## src/rtl/dclab_key_pkg.sv

```systemverilog
// Shared types and constants for the push-button conditioner.
// Latency: n/a (declarations only).
// Backpressure: n/a.
package dclab_key_pkg;

    localparam int CNT_W            = 26;
    localparam int DEBOUNCE_CYC_DEF = 500000;    // 10 ms at 50 MHz
    localparam int LONG_CYC_DEF     = 50000000;  // 1 s at 50 MHz

    typedef enum logic [1:0] {
        S_UP      = 2'd0,
        S_DN_WAIT = 2'd1,
        S_DOWN    = 2'd2,
        S_UP_WAIT = 2'd3
    } key_state_e;

endpackage

```

## src/rtl/key_debounce_ch.sv

```systemverilog
// One key channel: 2-flop synchronizer, debounce FSM, hold timer, registered pulses.
// Latency: press/release pulse DEBOUNCE_CYC+3 edges after a stable raw transition.
// Backpressure: none; pulses are single-cycle strobes the consumer must catch.
module key_debounce_ch
    import dclab_key_pkg::*;
#(
    parameter int DEBOUNCE_CYC = DEBOUNCE_CYC_DEF,
    parameter int LONG_CYC     = LONG_CYC_DEF
) (
    input  logic i_clk,
    input  logic i_rst_n,
    input  logic i_key,
    output logic o_press,
    output logic o_release,
    output logic o_level,
    output logic o_long
);

    localparam logic [CNT_W-1:0] DEB_LAST  = CNT_W'(DEBOUNCE_CYC - 1);
    localparam logic [CNT_W-1:0] LONG_LAST = CNT_W'(LONG_CYC - 1);
    localparam logic [CNT_W-1:0] HOLD_MAX  = CNT_W'(LONG_CYC);

    logic             sync1_q, sync2_q;
    logic             pressed;
    key_state_e       state_q, state_d;
    logic [CNT_W-1:0] deb_q, deb_d;
    logic [CNT_W-1:0] hold_q, hold_d;
    logic             press_q, press_d;
    logic             release_q, release_d;
    logic             level_q, level_d;
    logic             long_q, long_d;

    // Bring the raw button level into the clock domain; idle (released) is 1.
    always_ff @(posedge i_clk or negedge i_rst_n) begin
        if (!i_rst_n) begin
            sync1_q <= 1'b1;
            sync2_q <= 1'b1;
        end else begin
            sync1_q <= i_key;
            sync2_q <= sync1_q;
        end
    end

    assign pressed = ~sync2_q;

    // State, counters and the registered output strobes.
    always_ff @(posedge i_clk or negedge i_rst_n) begin
        if (!i_rst_n) begin
            state_q   <= S_UP;
            deb_q     <= '0;
            hold_q    <= '0;
            press_q   <= 1'b0;
            release_q <= 1'b0;
            level_q   <= 1'b0;
            long_q    <= 1'b0;
        end else begin
            state_q   <= state_d;
            deb_q     <= deb_d;
            hold_q    <= hold_d;
            press_q   <= press_d;
            release_q <= release_d;
            level_q   <= level_d;
            long_q    <= long_d;
        end
    end

    // Next-state: debounce each edge separately; the hold timer keeps running
    // while a release is still being qualified so a rejected release glitch
    // does not shift the long-press point. Saturation makes o_long one-shot.
    always_comb begin
        state_d   = state_q;
        deb_d     = deb_q;
        hold_d    = hold_q;
        press_d   = 1'b0;
        release_d = 1'b0;
        long_d    = 1'b0;

        if (state_q == S_DOWN || state_q == S_UP_WAIT) begin
            if (hold_q == LONG_LAST) long_d = 1'b1;
            if (hold_q < HOLD_MAX)   hold_d = hold_q + CNT_W'(1);
        end

        case (state_q)
            S_UP: begin
                if (pressed) begin
                    state_d = S_DN_WAIT;
                    deb_d   = '0;
                end
            end
            S_DN_WAIT: begin
                if (!pressed) begin
                    state_d = S_UP;
                end else if (deb_q == DEB_LAST) begin
                    state_d = S_DOWN;
                    press_d = 1'b1;
                    hold_d  = '0;
                end else begin
                    deb_d = deb_q + CNT_W'(1);
                end
            end
            S_DOWN: begin
                if (!pressed) begin
                    state_d = S_UP_WAIT;
                    deb_d   = '0;
                end
            end
            S_UP_WAIT: begin
                if (pressed) begin
                    state_d = S_DOWN;
                end else if (deb_q == DEB_LAST) begin
                    state_d   = S_UP;
                    release_d = 1'b1;
                end else begin
                    deb_d = deb_q + CNT_W'(1);
                end
            end
            default: state_d = S_UP;
        endcase

        level_d = (state_d == S_DOWN) || (state_d == S_UP_WAIT);
    end

    assign o_press   = press_q;
    assign o_release = release_q;
    assign o_level   = level_q;
    assign o_long    = long_q;

endmodule

```

## src/rtl/key_conditioner.sv

```systemverilog
// Debounced press/release/long-press strobes for N_KEYS independent active-low buttons.
// Latency: DEBOUNCE_CYC+3 edges from a stable raw edge to the press/release strobe.
// Backpressure: none; all outputs are registered single-cycle strobes or levels.
module key_conditioner
    import dclab_key_pkg::*;
#(
    parameter int N_KEYS       = 3,
    parameter int DEBOUNCE_CYC = DEBOUNCE_CYC_DEF,
    parameter int LONG_CYC     = LONG_CYC_DEF
) (
    input  logic              i_clk,
    input  logic              i_rst_n,
    input  logic [N_KEYS-1:0] i_key,
    output logic [N_KEYS-1:0] o_press,
    output logic [N_KEYS-1:0] o_release,
    output logic [N_KEYS-1:0] o_level,
    output logic [N_KEYS-1:0] o_long
);

    for (genvar g = 0; g < N_KEYS; g++) begin : g_ch
        key_debounce_ch #(
            .DEBOUNCE_CYC (DEBOUNCE_CYC),
            .LONG_CYC     (LONG_CYC)
        ) u_ch (
            .i_clk     (i_clk),
            .i_rst_n   (i_rst_n),
            .i_key     (i_key[g]),
            .o_press   (o_press[g]),
            .o_release (o_release[g]),
            .o_level   (o_level[g]),
            .o_long    (o_long[g])
        );
    end

endmodule

```

## config.mk

```make
export PLATFORM = asap7
export DESIGN_NAME = key_conditioner
export DESIGN_NICKNAME = d
export VERILOG_FILES = /design/src/rtl/dclab_key_pkg.sv /design/src/rtl/key_debounce_ch.sv /design/src/rtl/key_conditioner.sv
export SDC_FILE = /design/constraint.sdc
export NUM_CORES = 1
export LEC_CHECK = 0
export BUFFER_PORTS_ARGS = -buffer_cell BUFx2_ASAP7_75t_R
export CAP_MARGIN = 20
export CORE_MARGIN = 0.75
export CORE_UTILIZATION = 66
export CORNER = WC
export CTS_CLUSTER_SIZE = 20
export DETAILED_ROUTE_END_ITERATION = 8
export PLACE_DENSITY_LB_ADDON = 0.15
export SYNTH_ARGS = -nofsm -noshare
export SYNTH_HDL_FRONTEND = slang
export SYNTH_SLANG_ARGS = --single-unit
```

## constraint.sdc

```tcl
# times in ps, capacitances in fF
create_clock -name i_clk -period 1780 [get_ports i_clk]
set_input_delay 356 -clock i_clk [delete_from_list [all_inputs] [get_ports i_clk]]
set_output_delay 356 -clock i_clk [all_outputs]
set_load 1 [all_outputs]
```

==> impl_metrics.yaml, run 1 <==
cells_and_area:
  areaGrowthSynthToFinish_pct: 8.76
  diodes: 0
  fill_cells: 1107
  fin_util: 0.730
  drive_gt1_frac: 0.196
  nets: 1136
worst_setup_path:
  cpLargestDelayFamily: "flip-flops"
  crit_buf_inv: 2
  reg2reg_depth: 7
  cp-start-kind: "flop"
  cpMaxStageDelayCell: "DFFASRHQNx1"
  crit_type: "reg2out"
  r2r_end: "g_ch[2].u_ch.deb_q[15]"
  rrSetupSlack_ps: 1071
  cp_max_fo: 7
  end_kind: "output pin"
  worstPathArrival_ps: 370
  path_cells: "INVx1, BUFx2"
  cp_data_required_time_ps: 1424
  cpPeakStageDelay_ps: 133
  rr_startpoint: "g_ch[2].u_ch.state_q[0]"
global_routing:
  grt_pass1_vias: 8625
  grt_max_degree: 82
  track_usage: 0.111
  grt_pass1_wl_um: 3940
  overflow: 0
floorplan:
  design.core.area_um2: 215
  die-width_um: 16.3
  fp-row-count: 54
  die_h_um: 16.3
  io_pins: 17
  die_area_um2: 265
  initial_core_util: 0.671
routing:
  dr.pass1.iters: 4
  routed_wire_length_per_instance_um: 1.84
  num_vias: 9538
  wl_m2_um: 844
  wl_m4_um: 218
  top_layer: "M5"
  ant_nets: 0
  route.detailed.drc: 0
  wl_m3_um: 1210
  via_per_inst: 7.63
  drtIter0Drc: 249
  wl_um: 2300
cts:
  h-tree-depth: 4
  clk_latency_ps: 126
  clock-sinks: 177
  ctsHoldBuffers: 0
  clkSlewWorstSetupHoldPaths_ps: 25
  cts_buffers: 17
  clk_path_buf_depth: 2
  cts_resized: 0
  cts_setup_buffers: 0
  tritoncts: "built"
  root_buffer: "BUFx4"
yosys:
  yosys.area_share.simple: 0.288
  synthAdderAreaFrac: 0
  yosysUniqueCellTypes: 37
  yosysMostFrequentCell: "DFFASRHQNx1"
  synth_ff_type: "DFFASRHQNx1"
  yosysWarnings: 1
  yosysTopAreaCellShare: 0.465
  synthTopCellsByArea: "DFFASRHQNx1, OR3x1, OAI21x1, AND3x1, NAND2x1"
  netlist_area_um2: 144
  synth_area_per_cell_um2: 0.147
  synth_xor_area_frac: 0.0456
  yosys_register_bits: 177
  synth_seq_area_share: 0.465
  synthArstFlopShare: 1.00
  synth_compound_area_frac: 0.142
  synth.largest_area_cell: "DFFASRHQNx1"
  synth_comb_area_leader: "simple AND/OR/NAND/NOR gates"
  synth_cells: 980
  yosys-top-cells-count: "DFFASRHQNx1, INVx1, OR3x1"
min_path:
  min_path_type: "reg2reg"
  min-delay-start: "g_ch[2].u_ch.sync1_q"
  holdPathStages: 1
  hold-path-endpoint: "g_ch[2].u_ch.sync2_q"
sta:
  relSlewSlack: 0.249
  max_freq_mhz: 1380
  fin_skew_ps: 9.28
  fin_setup_tns_ps: 0
  finalCritPeriodShare: 0.408
  finalHoldViolCount: 0
  tightest_slew_ps: 240
  finalSetupViolCount: 0
  fin_crit_ps: 726
  rsz0062_at_grt: "false"
  slew_viol_final: 0
power:
  vdd_drop_max_mv: 0.561
  p_leak_nw: 1590
  p_per_area_nw_per_um2: 923
placed_design:
  dp_hpwl_um: 1580
  gp_congestion: 0.537
  portBuffers: 16
run_status:
  status: "finished, final reports clean"
run:
  maxCapViolations: 0
[per-layer routing]
metal,global-route usage,up-vias
M7,0,-
M6,0,0
M5,0.0193,0
M4,0.0233,30
M3,0.228,575
M2,0.273,5365
M1,-,3568
[state kept, by name, summed over array words and instances, names as in the netlist]
name and flops:
g_ch.u_ch.state_q 3, g_ch.u_ch.deb_q 78, g_ch.u_ch.o_level 3, g_ch.u_ch.o_release 3, g_ch.u_ch.o_press 3, g_ch.u_ch.o_long 3
g_ch.u_ch.sync2_q 3, g_ch.u_ch.hold_q 78, g_ch.u_ch.sync1_q 3
[area by class of cell]
class | count | area [um^2] | area share
clock inverter | 6 | 0.525 | 0.00335
tap | 108 | 3.15 | 0.0201
multi-input combinational | 655 | 68.5 | 0.437
sequential | 177 | 67.1 | 0.428
timing repair buffer | 19 | 1.55 | 0.00985
inverter | 84 | 3.67 | 0.0234
clock buffer | 24 | 4.61 | 0.0294
tie | 177 | 7.74 | 0.0494
[layout by cell type (no fill, tap or decap), types with 2 or more instances in the layout]
master	Yosys	routed
OR2x2	28	28
NOR3x1	10	10
TIEHIx1	1	177
OR2x4	4	4
AO32x1	2	2
OR5x1	24	24
OA211x2	13	13
INVx5	0	2
BUFx2	59	17
BUFx10	0	20
OR4x1	42	42
NAND2x1	50	50
OAI22x1	9	9
NAND3x1	3	3
AND4x1	31	31
AO22x1	2	2
OAI21x1	50	50
AO21x1	36	36
DFFASRHQNx1	177	177
XNOR2x2	19	19
NOR2x1	46	46
INVx3	0	2
OR3x1	76	76
AND5x1	13	13
AO31x2	2	2
INVx1	84	84
BUFx8	0	3
INVx4	0	2
OA22x2	3	3
XOR2x2	22	22
AND3x1	65	65
AOI211x1	9	9
AND2x2	43	43
OA21x2	37	37
AOI21x1	10	10
[stage by stage]
stage | setup WS [ps] | instances | instance area [um^2] | power [mW] | hold WS (ps)
finish | 1054 | 1250 | 157 | 0.145 | 60.7
global route | 1038 | 1250 | 157 | 0.149 | 62.8
CTS | 1051 | 1250 | 157 | 0.145 | 62.1
detailed placement | 1076 | 1220 | 152 | 0.0698 | 68.5
global placement | 1081 | 1220 | 152 | 0.0697 | 67.8
floorplan | 1168 | 1156 | 152 | 0.0676 | 67.2
[cells by family after synthesis]
family / after synthesis
AND/OR/NAND/NOR: 437
AO/OA/AOI/OAI: 177
flip-flops: 177
buffers and inverters: 147
XOR/XNOR: 41
other: 1
[worst register-to-register path, stage by stage, from the launching register on]
cell and delay (ps):
DFFASRHQNx1 161, INVx1 91, AND5x1 76, AND4x1 83, OR2x2 76, INVx1 102, OA21x2 64, AOI21x1 20
[worst max path at each step]
stage                                  startpoint                endpoint  depth (start not counted)
after floorplan             g_ch[0].u_ch.deb_q[0]  g_ch[0].u_ch.deb_q[23]                         10
after global placement    g_ch[2].u_ch.state_q[0]  g_ch[2].u_ch.deb_q[15]                          7
after detailed placement  g_ch[2].u_ch.state_q[0]  g_ch[2].u_ch.deb_q[15]                          7
after CTS                    g_ch[2].u_ch.o_level              o_level[2]                          2
after global routing         g_ch[2].u_ch.o_level              o_level[2]                          2
final                        g_ch[2].u_ch.o_level              o_level[2]                          2
[where the power goes]
part           internal (mW)  total (mW)  switching, mW
clock network         0.0430      0.0761         0.0330
logic                0.00343      0.0121        0.00752
registers             0.0540      0.0566        0.00219
total                  0.100       0.145         0.0427
Note: power is estimated with default switching activity, not from simulation.
==> run 2, diff against run 1 <==
--- a/config.mk
+++ b/config.mk
@@ -5,10 +5,11 @@
 export SDC_FILE = /design/constraint.sdc
 export NUM_CORES = 1
 export LEC_CHECK = 0
+export ABC_AREA = 1
 export BUFFER_PORTS_ARGS = -buffer_cell BUFx2_ASAP7_75t_R
 export CAP_MARGIN = 20
 export CORE_MARGIN = 0.75
-export CORE_UTILIZATION = 66
+export CORE_UTILIZATION = 58
 export CORNER = WC
 export CTS_CLUSTER_SIZE = 20
 export DETAILED_ROUTE_END_ITERATION = 8
==> constraint.sdc (replaced) <==
# times in ps, capacitances in fF
create_clock -name i_clk -period 600 [get_ports i_clk]
set_input_delay 120 -clock i_clk [delete_from_list [all_inputs] [get_ports i_clk]]
set_output_delay 120 -clock i_clk [all_outputs]
set_load 1 [all_outputs]
==> impl_metrics.yaml, run 2 <==
yosys:
  synth_cells: 1340
  yosysTopAreaCellShare: 0.383
  yosys.area_share.simple: 0.376
  synthAdderAreaFrac: 0
  synth_comb_area_leader: "simple AND/OR/NAND/NOR gates"
  synth_ff_type: "DFFASRHQNx1"
  synth_seq_area_share: 0.383
  yosysWarnings: 1
  synth_xor_area_frac: 0.00641
  yosys_register_bits: 177
  synthTopCellsByArea: "DFFASRHQNx1, NOR2x1, NAND2x1, OAI21x1, NAND3x1"
  synth.largest_area_cell: "DFFASRHQNx1"
  yosys-top-cells-count: "INVx1, DFFASRHQNx1, NOR2x1"
  synthArstFlopShare: 1.00
  netlist_area_um2: 175
  synth_compound_area_frac: 0.162
  yosysMostFrequentCell: "INVx1"
  synth_area_per_cell_um2: 0.131
  yosysUniqueCellTypes: 39
routing:
  ant_nets: 0
  wl_m2_um: 1290
  dr.pass1.iters: 7
  via_per_inst: 7.03
  num_vias: 12000
  wl_m3_um: 1570
  top_layer: "M5"
  wl_m4_um: 240
  routed_wire_length_per_instance_um: 1.84
  drtIter0Drc: 289
  route.detailed.drc: 0
  wl_um: 3130
worst_setup_path:
  cpMaxStageDelayCell: "DFFASRHQNx1"
  cpPeakStageDelay_ps: 120
  path_cells: "NOR2x1, NAND2x1, NOR2x1, AND3x1, NOR2x2, NAND2x2, INVx3, NAND2x1, AND3x1"
  rr_startpoint: "g_ch[0].u_ch.hold_q[21]"
  end_kind: "flop"
  cpLargestDelayFamily: "simple AND/OR/NAND/NOR gates"
  worstPathArrival_ps: 662
  crit_type: "reg2reg"
  cp_max_fo: 13
  cp_data_required_time_ps: 696
  cp-start-kind: "flop"
  crit_buf_inv: 1
  crit_start: "g_ch[0].u_ch.hold_q[21]"
cts:
  root_buffer: "BUFx4"
  tritoncts: "built"
  clkSlewWorstSetupHoldPaths_ps: 27
  clk_path_buf_depth: 2
  cts_setup_buffers: 0
  h-tree-depth: 4
  clk_latency_ps: 129
  cts_buffers: 17
  clock-sinks: 177
floorplan:
  die_area_um2: 356
  die-width_um: 18.9
  design.core.area_um2: 300
  die_h_um: 18.9
  fp-row-count: 64
  initial_core_util: 0.585
  io_pins: 17
sta:
  tightest_slew_ps: 183
  fin_skew_ps: 8.78
  slew_viol_final: 0
  fin_setup_tns_ps: 0
  whs_ps: 10.3
  fin_ws_ps: 33.5
  fin_crit_ps: 567
  finalSetupViolCount: 0
  finalHoldViolCount: 0
  rsz0062_at_grt: "false"
  relSlewSlack: 0.429
  max_freq_mhz: 1770
  finalCritPeriodShare: 0.944
min_path:
  min_path_type: "in2async"
run:
  maxCapViolations: 0
power:
  p_seq_frac: 0.388
  clkPwrFrac: 0.520
  p_int_mw: 0.287
  p_leak_nw: 2040
  vdd_drop_max_mv: 1.29
  p_comb_frac: 0.092
  p_sw_mw: 0.141
  swShare: 0.328
  p_per_area_nw_per_um2: 2220
placed_design:
  dp_hpwl_um: 2400
  portBuffers: 16
  pre_cts_slack_ps: 46.0
  gp_congestion: 0.571
  placedCellCount: 1665
run_status:
  status: "finished, final reports clean"
cells_and_area:
  nets: 1564
  multi_input_area_um2: 95.2
  layout_commonest_cell: "INVx1"
  diodes: 0
  reg.largest.list: "g_ch.u_ch.deb_q (78), g_ch.u_ch.hold_q (78)"
  layout_common_cells: "INVx1, DFFASRHQNx1, TIEHIx1, NOR2x1, NAND2x1"
  seq_area_um2: 67.1
  drive_gt1_frac: 0.165
  fill_cells: 1635
  instances_no_fill: 1700
  areaGrowthSynthToFinish_pct: 10.5
  fin_util: 0.646
global_routing:
  grt_max_degree: 80
  grt_pass1_vias: 10900
  track_usage: 0.110
  overflow: 0
  grt_pass1_wl_um: 5210
## run 2: changes by cell type after synthesis, sizes merged, moves of 25 or more
cell	before	now
OR3	76	25
OR4	43	4
AOI21	10	71
AND2	43	86
INV	84	201
OR2	32	6
NAND2	50	138
OAI21	50	75
NAND3	3	56
NOR2	46	184
## run 2: kinds of logic after synthesis
| kind of cell | after synthesis |
|---|---|
| other | 1 |
| AOI/OAI and AO/OA | 247 |
| and+or+nand+nor | 664 |
| buffers and inverters | 244 |
| DFF | 177 |
| xor gates and xnor gates | 7 |
## run 2: final timing paths
check                                     endpoint  slack, ps  cells after the start
max                        g_ch[0].u_ch.hold_q[12]         33                      9
min                         g_ch[1].u_ch.hold_q[4]         10                      1
max reg2reg                g_ch[0].u_ch.hold_q[12]         33                      9
min reg2reg                   g_ch[1].u_ch.sync2_q         63                      1
max in group asynchronous  g_ch[2].u_ch.hold_q[24]        419                      2
min in group i_clk            g_ch[0].u_ch.sync1_q         16                      2
## run 2: repair_timing
item,CTS,global route
hold buffers,3,0
endpoints found under the hold margin,3,0
gates resized for setup,0,0
## run 2: final cells by class
type | instances | area share
Multi-Input combinational cell | 918 | 0.492
Sequential cell | 177 | 0.347
Inverter | 201 | 0.0468
Tie cell | 177 | 0.0400
Timing Repair Buffer | 67 | 0.0260
Clock buffer | 20 | 0.0199
Tap cell | 128 | 0.0193
Clock inverter | 12 | 0.00927
## run 2: metal layers
metal / vias to the layer above / GRT usage
M2: 6744 / 0.274
M3: 535 / 0.224
M4: 33 / 0.0195
M1: 4638 / -
M7: - / 0
M6: 0 / 0
M5: 0 / 0.0178
## run 2: per-stage QoR
stage	power (mW)	instance area [um^2]
CTS	0.433	194
floorplan	0.201	183
finish	0.430	194
detailed placement	0.210	188
global placement	0.210	188
global route	0.445	194
## run 2: power groups by stage
stage	sequential [mW]	clock, mW	combinational, mW
2_1_floorplan	0.170	0	0.0308
3_3_place_gp	0.171	0	0.0388
3_5_place_dp	0.171	0	0.0391
4_1_cts	0.167	0.227	0.0394
5_1_grt	0.167	0.236	0.0422
6_report	0.167	0.224	0.0395
==> run 3, diff against run 2 <==
--- a/config.mk
+++ b/config.mk
@@ -5,15 +5,15 @@
 export SDC_FILE = /design/constraint.sdc
 export NUM_CORES = 1
 export LEC_CHECK = 0
-export ABC_AREA = 1
 export BUFFER_PORTS_ARGS = -buffer_cell BUFx2_ASAP7_75t_R
 export CAP_MARGIN = 20
 export CORE_MARGIN = 0.75
-export CORE_UTILIZATION = 58
+export CORE_UTILIZATION = 57
 export CORNER = WC
 export CTS_CLUSTER_SIZE = 20
 export DETAILED_ROUTE_END_ITERATION = 8
 export PLACE_DENSITY_LB_ADDON = 0.15
+export REMOVE_ABC_BUFFERS = 1
 export SYNTH_ARGS = -nofsm -noshare
 export SYNTH_HDL_FRONTEND = slang
 export SYNTH_SLANG_ARGS = --single-unit
==> impl_metrics.yaml, run 3 (synthesized netlist as in run 1, its figures left out) <==
run_status:
  status: "finished, final reports clean"
cts:
  h-tree-depth: 4
  clock-sinks: 177
  cts_buffers: 17
  root_buffer: "BUFx4"
  clk_path_buf_depth: 2
  cts_setup_buffers: 0
  clk_latency_ps: 127
  clkSlewWorstSetupHoldPaths_ps: 27
  tritoncts: "built"
cells_and_area:
  reg.largest.list: "g_ch.u_ch.deb_q (78), g_ch.u_ch.hold_q (78)"
  areaGrowthSynthToFinish_pct: 11.3
  nets: 1177
  diodes: 0
  fin_util: 0.646
  layout_common_cells: "DFFASRHQNx1, TIEHIx1, INVx1, OR3x1, AND3x1"
  drive_gt1_frac: 0.226
  design_area_um2: 161
global_routing:
  track_usage: 0.0972
  grt_pass1_wl_um: 3980
  grt_pass1_vias: 8560
  overflow: 0
  grtUsagem3: 0.200
  gr-usage-m4: 0.0197
  busiest_layer: "M2"
  grt_max_degree: 76
  grt_use_m2: 0.239
worst_setup_path:
  cp-start-kind: "flop"
  cp_data_required_time_ps: 693
  crit_type: "reg2reg"
  end_kind: "flop"
  worstPathArrival_ps: 659
  cp_max_fo: 12
routing:
  dr.pass1.iters: 4
  num_vias: 9475
  routed_wire_length_per_instance_um: 1.79
  ant_nets: 0
  wl_um: 2330
  drtIter0Drc: 227
  route.detailed.drc: 0
  via_per_inst: 7.28
power:
  p_per_area_nw_per_um2: 2690
  p_leak_nw: 1660
  vdd_drop_max_mv: 1.85
  power.total_mw: 0.431
sta:
  fin_crit_ps: 566
  fin_setup_tns_ps: 0
  finalCritPeriodShare: 0.943
  finalHoldViolCount: 0
  max_freq_mhz: 1770
  finalSetupViolCount: 0
  slew_viol_final: 0
  whs_ps: 9.33
  tightest_slew_ps: 190
  rsz0062_at_grt: "false"
  fin_skew_ps: 9.30
  relSlewSlack: 0.407
floorplan:
  die-width_um: 17.4
  design.core.area_um2: 249
  io_pins: 17
  initial_core_util: 0.580
  die_h_um: 17.4
  die_area_um2: 303
  fp-row-count: 58
min_path:
  min_path_type: "in2async"
run:
  maxCapViolations: 0
placed_design:
  portBuffers: 16
  gp_congestion: 0.541
  dp_hpwl_um: 1660
  place_area_um2: 155
## run 3: changes by cell type in the layout (fill, tap and decap cells not counted), moves of 23 or more
cell / before / now
NOR2x1: 176 / 46
INVx1: 186 / 83
OR3x1: 25 / 76
NAND2x1: 134 / 50
OAI21x1: 75 / 50
AND3x1: 88 / 65
NAND3x1: 54 / 3
OR4x1: 4 / 42
AND2x2: 84 / 43
AOI21x1: 71 / 10
## run 3: final timing paths
| kind | to | start | slack (ps) | cells past startpoint |
|---|---|---|---|---|
| worst max-delay path | g_ch[1].u_ch.deb_q[25] | g_ch[1].u_ch.deb_q[0] | 34 | 6 |
| worst min-delay path | g_ch[0].u_ch.deb_q[16] | i_rst_n | 9 | 1 |
| worst max register to register | g_ch[1].u_ch.deb_q[25] | g_ch[1].u_ch.deb_q[0] | 34 | 6 |
| min in group i_clk | g_ch[1].u_ch.sync1_q | i_key[1] | 17 | 2 |
| max in group asynchronous | g_ch[1].u_ch.deb_q[3] | i_rst_n | 422 | 2 |
| worst min register to register | g_ch[1].u_ch.sync2_q | g_ch[1].u_ch.sync1_q | 67 | 1 |
## run 3: area by class of cell
class / instances / area (um^2)
Tap cell: 116 / 3.38
Multi-Input combinational cell: 655 / 68.5
Inverter: 84 / 3.69
Clock inverter: 11 / 1.37
Tie cell: 177 / 7.74
Clock buffer: 21 / 4.10
Fill cell: 1326 / 88.1
Timing Repair Buffer: 60 / 4.62
Sequential cell: 177 / 67.1
## run 3: critical path, cell delays in order (launching register included)
cell and delay [ps]:
DFFASRHQNx1 109, OR4x1 95, OR3x1 74, OR3x1 94
OR4x1 77, XOR2x2 54, AND2x2 28
## run 3: timing repair
item	4_1_cts	5_1_grt
setup endpoints to repair	0	1
hold buffers	3	0
endpoints found under the hold margin	3	0
resized for setup	0	1
## run 3: per-stage QoR
step	instances	worst slack (ps)
2_1_floorplan	1093	-22.8
3_3_place_gp	1266	30.6
3_5_place_dp	1266	27.1
4_1_cts	1301	21.3
5_1_grt	1301	16.2
6_report	1301	34.1
## run 3: report_power, final
part           total (mW)  internal, mW  switching (mW)
Clock               0.228         0.120           0.108
Combinational      0.0397        0.0123          0.0261
Sequential          0.164         0.160         0.00360
Total               0.431         0.292           0.137
## run 3: routing by layer
| layer | vias to the layer above | routed length (um) |
|---|---|---|
| M7 | - | 0 |
| M4 | 27 | 147 |
| M5 | 0 | 27 |
| M3 | 361 | 1230 |
| M6 | 0 | 0 |
| M1 | 3652 | - |
| M2 | 5435 | 931 |
